File: src/rtl/burst_cache_pkg.sv
// burst_cache_pkg: shared types and line-geometry constants for burst_cache.
//   state_t      : miss-handling FSM states
//   LineBytes    : bytes per cache line
//   WordsPerLine : 32-bit words per line
//   BeatsPerLine : 64-bit RAM beats per line
//   OffsetBits   : byte-offset bits inside a line
package burst_cache_pkg;

  typedef enum logic [1:0] {
    IDLE    = 2'd0,
    WB      = 2'd1,
    RD_CMD  = 2'd2,
    RD_WAIT = 2'd3
  } state_t;

  localparam int LineBytes    = 32;
  localparam int WordsPerLine = 8;
  localparam int BeatsPerLine = 4;
  localparam int OffsetBits   = $clog2(LineBytes);

endpackage

File: src/rtl/burst_cache_line_store.sv
// burst_cache_line_store: data/tag/valid/dirty storage for the cache lines.
//   clk, rst_n    : clock, async active-low reset (clears valid and dirty only)
//   i_idx         : line index shared by the read port and all write ports
//   o_valid/o_dirty/o_tag/o_line : combinational view of line i_idx
//   i_word_*      : byte-enabled client word write (marks the line dirty)
//   i_fill_*      : fill beat write, two words per beat
//   i_tag_we/i_tag: line completion (tag written, valid set, dirty cleared)
module burst_cache_line_store
  import burst_cache_pkg::*;
#(
  parameter int LineIndexBitWidth = 1,
  parameter int TagBitWidth       = 26
) (
  input  logic                           clk,
  input  logic                           rst_n,
  input  logic [LineIndexBitWidth-1:0]   i_idx,
  output logic                           o_valid,
  output logic                           o_dirty,
  output logic [TagBitWidth-1:0]         o_tag,
  output logic [WordsPerLine*32-1:0]     o_line,
  input  logic                           i_word_we,
  input  logic [2:0]                     i_word_sel,
  input  logic [3:0]                     i_byte_en,
  input  logic [31:0]                    i_word_data,
  input  logic                           i_fill_we,
  input  logic [1:0]                     i_fill_beat,
  input  logic [63:0]                    i_fill_data,
  input  logic                           i_tag_we,
  input  logic [TagBitWidth-1:0]         i_tag
);

  localparam int NumLines = 1 << LineIndexBitWidth;

  logic [31:0]            r_data [NumLines*WordsPerLine];
  logic [TagBitWidth-1:0] r_tag  [NumLines];
  logic [NumLines-1:0]    r_valid;
  logic [NumLines-1:0]    r_dirty;

  assign o_valid = r_valid[i_idx];
  assign o_dirty = r_dirty[i_idx];
  assign o_tag   = r_tag[i_idx];

  for (genvar gi = 0; gi < WordsPerLine; gi++) begin : g_rd
    assign o_line[gi*32 +: 32] = r_data[{i_idx, 3'(gi)}];
  end

  // Data array is deliberately left out of reset.
  always_ff @(posedge clk) begin
    if (i_word_we) begin
      for (int b = 0; b < 4; b++) begin
        if (i_byte_en[b]) r_data[{i_idx, i_word_sel}][8*b +: 8] <= i_word_data[8*b +: 8];
      end
    end
    if (i_fill_we) begin
      r_data[{i_idx, i_fill_beat, 1'b0}] <= i_fill_data[31:0];
      r_data[{i_idx, i_fill_beat, 1'b1}] <= i_fill_data[63:32];
    end
  end

  always_ff @(posedge clk) begin
    if (i_tag_we) r_tag[i_idx] <= i_tag;
  end

  always_ff @(posedge clk or negedge rst_n) begin
    if (!rst_n) begin
      r_valid <= '0;
      r_dirty <= '0;
    end else begin
      if (i_word_we) r_dirty[i_idx] <= 1'b1;
      if (i_tag_we) begin
        r_valid[i_idx] <= 1'b1;
        r_dirty[i_idx] <= 1'b0;
      end
    end
  end

endmodule

File: src/rtl/burst_cache.sv
// burst_cache: direct-mapped write-back write-allocate cache, 32-bit client
// side, 64-bit 4-beat burst RAM side.
//   clk, rst_n                         : clock, async active-low reset
//   enable/address/data_in/write_enable: client request (write_enable==0 reads)
//   data_out/data_out_ready/busy       : client response (busy while a miss runs)
//   br_cmd/br_cmd_en/br_addr           : burst command (0 read, 1 write)
//   br_wr_data/br_data_mask            : write beats, mask fixed to all bytes
//   br_rd_data/br_rd_data_valid        : read beats from the RAM
module burst_cache
  import burst_cache_pkg::*;
#(
  parameter int LineIndexBitWidth  = 1,
  parameter int RamAddressBitWidth = 10,
  parameter int RamAddressingMode  = 3
) (
  input  logic                          clk,
  input  logic                          rst_n,
  input  logic                          enable,
  input  logic [31:0]                   address,
  input  logic [31:0]                   data_in,
  input  logic [3:0]                    write_enable,
  output logic [31:0]                   data_out,
  output logic                          data_out_ready,
  output logic                          busy,
  output logic                          br_cmd,
  output logic                          br_cmd_en,
  output logic [RamAddressBitWidth-1:0] br_addr,
  output logic [63:0]                   br_wr_data,
  output logic [7:0]                    br_data_mask,
  input  logic [63:0]                   br_rd_data,
  input  logic                          br_rd_data_valid
);

  localparam int L    = LineIndexBitWidth;
  localparam int TagW = 32 - OffsetBits - L;

  state_t                          r_state;
  logic [$clog2(BeatsPerLine)-1:0] r_beat;
  logic [TagW-1:0]                 r_tag;
  logic [L-1:0]                    r_idx;
  logic                            r_br_cmd;
  logic                            r_br_cmd_en;
  logic [RamAddressBitWidth-1:0]   r_br_addr;
  logic [63:0]                     r_br_wr_data;

  logic [L-1:0]                    w_a_idx;
  logic [TagW-1:0]                 w_a_tag;
  logic [2:0]                      w_a_word;
  logic [L-1:0]                    w_idx;
  logic                            w_valid;
  logic                            w_dirty;
  logic [TagW-1:0]                 w_tag;
  logic [WordsPerLine*32-1:0]      w_line;
  logic                            w_hit;
  logic                            w_word_we;
  logic                            w_fill_we;
  logic                            w_tag_we;
  logic [1:0]                      w_next_beat;
  logic                            w_unused_addr_bits;

  assign w_a_word = address[4:2];
  assign w_a_idx  = address[OffsetBits +: L];
  assign w_a_tag  = address[31 -: TagW];
  assign w_unused_addr_bits = ^address[1:0];

  // Outside IDLE the store is addressed by the line latched at the miss.
  assign w_idx = (r_state == IDLE) ? w_a_idx : r_idx;

  burst_cache_line_store #(
    .LineIndexBitWidth(L),
    .TagBitWidth      (TagW)
  ) u_store (
    .clk        (clk),
    .rst_n      (rst_n),
    .i_idx      (w_idx),
    .o_valid    (w_valid),
    .o_dirty    (w_dirty),
    .o_tag      (w_tag),
    .o_line     (w_line),
    .i_word_we  (w_word_we),
    .i_word_sel (w_a_word),
    .i_byte_en  (write_enable),
    .i_word_data(data_in),
    .i_fill_we  (w_fill_we),
    .i_fill_beat(r_beat),
    .i_fill_data(br_rd_data),
    .i_tag_we   (w_tag_we),
    .i_tag      (r_tag)
  );

  function automatic logic [RamAddressBitWidth-1:0] ram_addr(input logic [31:0] byte_addr);
    logic [31:0] shifted;
    shifted = byte_addr >> RamAddressingMode;
    return shifted[RamAddressBitWidth-1:0];
  endfunction

  assign w_hit       = enable && w_valid && (w_tag == w_a_tag);
  assign w_word_we   = (r_state == IDLE) && w_hit && (|write_enable);
  assign w_fill_we   = (r_state == RD_WAIT) && br_rd_data_valid;
  assign w_tag_we    = w_fill_we && (r_beat == 2'd3);
  assign w_next_beat = r_beat + 2'd1;

  // Client outputs are held inactive while reset is asserted.
  assign data_out       = w_line[{w_a_word, 5'b0} +: 32];
  assign data_out_ready = rst_n && (r_state == IDLE) && w_hit;
  assign busy           = rst_n && ((r_state != IDLE) || (enable && !w_hit));

  assign br_cmd       = r_br_cmd;
  assign br_cmd_en    = r_br_cmd_en;
  assign br_addr      = r_br_addr;
  assign br_wr_data   = r_br_wr_data;
  assign br_data_mask = 8'h00;

  always_ff @(posedge clk or negedge rst_n) begin
    if (!rst_n) begin
      r_state      <= IDLE;
      r_beat       <= '0;
      r_tag        <= '0;
      r_idx        <= '0;
      r_br_cmd     <= 1'b0;
      r_br_cmd_en  <= 1'b0;
      r_br_addr    <= '0;
      r_br_wr_data <= '0;
    end else begin
      r_br_cmd_en <= 1'b0;
      case (r_state)
        IDLE: begin
          if (enable && !w_hit) begin
            r_tag       <= w_a_tag;
            r_idx       <= w_a_idx;
            r_beat      <= '0;
            r_br_cmd_en <= 1'b1;
            if (w_valid && w_dirty) begin
              // Evict: beat 0 goes out together with the write command.
              r_state      <= WB;
              r_br_cmd     <= 1'b1;
              r_br_addr    <= ram_addr({w_tag, w_a_idx, {OffsetBits{1'b0}}});
              r_br_wr_data <= w_line[63:0];
            end else begin
              r_state   <= RD_CMD;
              r_br_cmd  <= 1'b0;
              r_br_addr <= ram_addr({w_a_tag, w_a_idx, {OffsetBits{1'b0}}});
            end
          end
        end
        WB: begin
          if (r_beat == 2'd3) begin
            r_state     <= RD_CMD;
            r_beat      <= '0;
            r_br_cmd    <= 1'b0;
            r_br_cmd_en <= 1'b1;
            r_br_addr   <= ram_addr({r_tag, r_idx, {OffsetBits{1'b0}}});
          end else begin
            r_beat       <= w_next_beat;
            r_br_wr_data <= w_line[{w_next_beat, 6'b0} +: 64];
          end
        end
        RD_CMD: begin
          r_state <= RD_WAIT;
          r_beat  <= '0;
        end
        RD_WAIT: begin
          if (br_rd_data_valid) begin
            r_beat <= w_next_beat;
            if (r_beat == 2'd3) r_state <= IDLE;
          end
        end
        default: r_state <= IDLE;
      endcase
    end
  end

endmodule

File: config.mk
export PLATFORM = asap7
export DESIGN_NAME = burst_cache
export DESIGN_NICKNAME = d
export VERILOG_FILES = /design/src/rtl/burst_cache_pkg.sv /design/src/rtl/burst_cache_line_store.sv /design/src/rtl/burst_cache.sv
export SDC_FILE = /design/constraint.sdc
export NUM_CORES = 2
export LEC_CHECK = 0
export ABC_AREA = 0
export ABC_CLOCK_PERIOD_IN_PS = 402
export BUFFER_PORTS_ARGS = -buffer_cell BUFx2_ASAP7_75t_R
export CORE_ASPECT_RATIO = 1.5
export CORE_UTILIZATION = 35
export CORNER = BC
export DETAILED_ROUTE_END_ITERATION = 12
export PLACE_DENSITY_LB_ADDON = 0.15
export REMOVE_ABC_BUFFERS = 1
export SLEW_MARGIN = 20
export SYNTH_ARGS = -nofsm -noshare
export SYNTH_HDL_FRONTEND = slang
export SYNTH_SLANG_ARGS = --single-unit
File: constraint.sdc
# times in ps, capacitances in fF
create_clock -name clk -period 402 [get_ports clk]
set_input_delay 20.1 -clock clk [delete_from_list [all_inputs] [get_ports clk]]
set_output_delay 20.1 -clock clk [all_outputs]
set_load 1 [all_outputs]
==> results.yml <==
run_status:
  status: "complete, but fails checks"
  violations: "negative setup slack"
routing:
  drc: 0
  route.m4.wl_um: 2780
  dr.pass1.iters: 5
  via_per_inst: 9.11
  wl_per_cell_um: 4.08
  wl_m3_um: 14600
  postRouteAntennaNets: 0
  initialDrtViolationCount: 1303
  wl_um: 27500
  wl_m2_um: 9270
  vias: 61400
timing:
  fin_ws_ps: -15.7
  fin_skew_ps: 8.87
  setup_violations: 53
  rsz0062_at_grt: "true"
  hold_ws_ps: 10.6
  period_share_pct: 104
  fin_crit_ps: 418
  worst_slew_pin_slew_ps: 188
  drv_slew: 0
  finalHoldViolations: 0
  maxSlewHeadroom_pct: 41.1
  max_freq_mhz: 2390
yosys:
  netlist_instances: 5529
  ys_seq_area_share_pct: 30.9
  async_reset_ff_share_pct: 16.2
  yosysWarnings: 1
  synth.distinct_cells: 41
  syn_area_um2: 666
  synth_ff_type: "DFFHQNx1"
  ys_ff_latch: 673
  synth.avg_cell_area_um2: 0.121
clock_network:
  numCtsBuffers: 38
  cts_tree: "done"
  cts.root.buffer_cell: "BUFx16f"
  clk_latency_ps: 74
  clk_pin_slew_worst_paths_ps: 15
  cts.htree.levels: 2
  clockBufferDepth: 3
  clock_sinks: 673
placed_design:
  portBuffers: 241
  dpl.hpwl_um: 17500
  pre_cts_slack_ps: -1.05
  gp_congestion: 0.617
final_layout:
  nets: 6358
  regArea_um2: 206
  areaGrowthSynthToFinish_pct: 16.4
  n_antenna_cell: 0
  drive_gt1_share_pct: 42.8
  fin_util_pct: 41.0
  nFillCells: 9774
  mostFrequentLayoutCell: "NAND2x1"
  multi_input_area_um2: 411
  layout_common_cells: "NAND2x1 (770), BUFx2 (678), OA211x2 (564), DFFHQNx1 (564), AO21x1 (490)"
global_routing:
  grt_overflow_total: 0
  grt_pass1_vias: 51900
  grt_use_total_pct: 14.5
  grt_pass1_wl_um: 36200
  grt_max_degree: 90
floorplan:
  die_w_um: 37.6
  die-area_um2: 2090
  start_util_pct: 35.2
  die_h_um: 55.4
  fp-row-count: 197
  design.core.area_um2: 1890
  ios: 254
power_and_ir_drop:
  internal-power_mw: 11.0
  power.switching_mw: 6.26
  power.density_nw_per_um2: 22300
  p_comb_share_pct: 54.2
  clockPowerShare_pct: 14.9
  p_sw_share_pct: 36.2
  vdd_drop_max_uv: 8150
  p_leak_nw: 525
  pwr-share-seq_pct: 30.9
worst_setup_path:
  cp_num_cells: 15
  cpMaxStageDelayCell: "DFFASRHQNx1"
  worstPathArrival_ps: 398
  crit_family: "simple AND/OR/NAND/NOR gates"
  slowest_delay_ps: 46
  cp-end-kind: "output pin"
  path_max_fanout: 11
  ff2ff_path_depth: 16
  crit_buf_inv: 8
  start_kind: "register"
  crit_required_ps: 382
  crit_type: "register to output pin"
  cp_cell_sequence: "BUFx3, BUFx6f, AO21x2, BUFx6f, BUFx12f, AND3x4, OA21x2, BUFx3, OR4x1, OR5x1, OR5x2, BUFx6f, INVx2, AND3x1, BUFx3"
worst_hold_path:
  hold_path_class: "input port to async pin"
run:
  maxCapViolCount: 0
-- final timing paths --
check / end / slack [ps] / startpoint
setup / recovery: data_out_ready / -16 / r_state[0]$_DFFE_PN0P_
hold / removal: br_wr_data[14]$_DFFE_PN0P_ / 11 / rst_n
setup reg to reg: u_store.r_data[6][4]$_DFFE_PP_ / -14 / r_state[0]$_DFFE_PN0P_
hold reg to reg: u_store.r_tag[0][4]$_DFFE_PP_ / 36 / u_store.r_tag[0][4]$_DFFE_PP_
max in group asynchronous: r_tag[14]$_DFFE_PN0P_ / 311 / rst_n
min in group clk: u_store.r_data[7][8]$_DFFE_PP_ / 13 / br_rd_data[40]
-- cell usage after synthesis (2+ instances only) --
master         n  area share (%)
NAND2x1      777              10
DFFHQNx1     564              25
OA211x2      564             9.9
BUFx2        542             5.9
AO21x1       498             6.5
OR2x2        345             4.5
AND3x1       332             4.4
OR4x1        275             4.2
OA21x2       248             3.8
INVx1        245             1.6
AND2x2       194             2.5
OR3x1        162             2.1
AOI21x1      124             2.2
DFFASRHQNx1  109             6.2
NOR2x1       102             1.3
AOI221x1      93             2.8
AND4x1        76             1.2
OAI21x1       43            0.75
AO221x1       34            0.74
OA222x2       29            0.76
OAI22x1       25            0.55
NOR3x1        24            0.58
BUFx3         23            0.30
OA22x2        22            0.48
AO22x1        18            0.35
AOI211x1      12            0.32
OR5x1          7            0.12
XNOR2x2        7            0.17
XOR2x2         7            0.17
AND5x1         4           0.070
BUFx4f         4           0.070
BUFx6f         4           0.088
OA33x2         4           0.088
AO32x1         3           0.053
AO211x2        2           0.070
NAND3x1        2           0.048
-- area by class of cell --
class                           count  share of cell area, %
Clock buffer                       59                   2.66
Timing Repair Buffer             1109                   13.8
Sequential cell                   673                   26.5
Inverter                          245                   1.39
Multi-Input combinational cell   4036                   53.0
Clock inverter                     10                  0.141
Tie cell                          119                  0.671
Tap cell                          493                   1.85
-- flip-flops by register name (all words and copies together), names as in the netlist --
name	cells
u_store.r_data	512
br_wr_data	64
u_store.r_tag	52
r_tag	26
br_addr	8
r_beat	2
r_state	2
u_store.r_dirty	2
u_store.r_valid	2
br_cmd	1
br_cmd_en	1
r_idx	1
-- tightest hold or removal path, cell delays in order --
cell,delay [ps]
BUFx2,10
BUFx2,11
BUFx2,12
BUFx3,15
BUFx2,37
-- routing by layer --
layer  vias to the layer above  global-route usage [%]  part of all wire [%]
M1                       21000                       -                     -
M2                       35300                    30.6                    34
M3                        4622                    33.0                    53
M4                         485                    3.19                    10
M5                           8                    3.13                   3.2
M6                           2                       0                 0.018
M7                           -                       0                     0
-- per-stage QoR --
stage | cells | instance area [um^2] | TNS (ps) | power [mW]
2_1_floorplan | 5072 | 629 | -1004270 | 12.5
3_3_place_gp | 6076 | 692 | -12.3 | 13.6
3_5_place_dp | 6076 | 692 | -7.16 | 13.7
4_1_cts | 6655 | 756 | -198 | 16.7
5_1_grt | 6744 | 776 | -1230 | 17.7
6_report | 6744 | 776 | -246 | 17.3
-- power groups by stage --
stage	combinational (mW)	clock, mW	sequential [mW]
2_1_floorplan	6.99	0	5.51
3_3_place_gp	8.20	0	5.43
3_5_place_dp	8.23	0	5.43
4_1_cts	8.82	2.57	5.34
5_1_grt	9.62	2.64	5.40
6_report	9.36	2.58	5.35
-- kinds of logic after synthesis --
kind of cell	count (synthesis)	synth area share, %
simple gates	2302	31.3
compound gates	1719	29.4
buf+inv	819	8.04
flops	673	30.9
xor+xnor	14	0.337
other cells	2	0.0131
-- timing repair --
action,4_1_cts,5_1_grt
cloned,14,31
hold buffers,459,0
hold endpoints to repair,612,0
pin swaps,29,107
setup endpoints to repair,47,242
gates resized for setup,88,201
setup buffers,38,62
No activity file was read; power rests on OpenSTA's default activity.
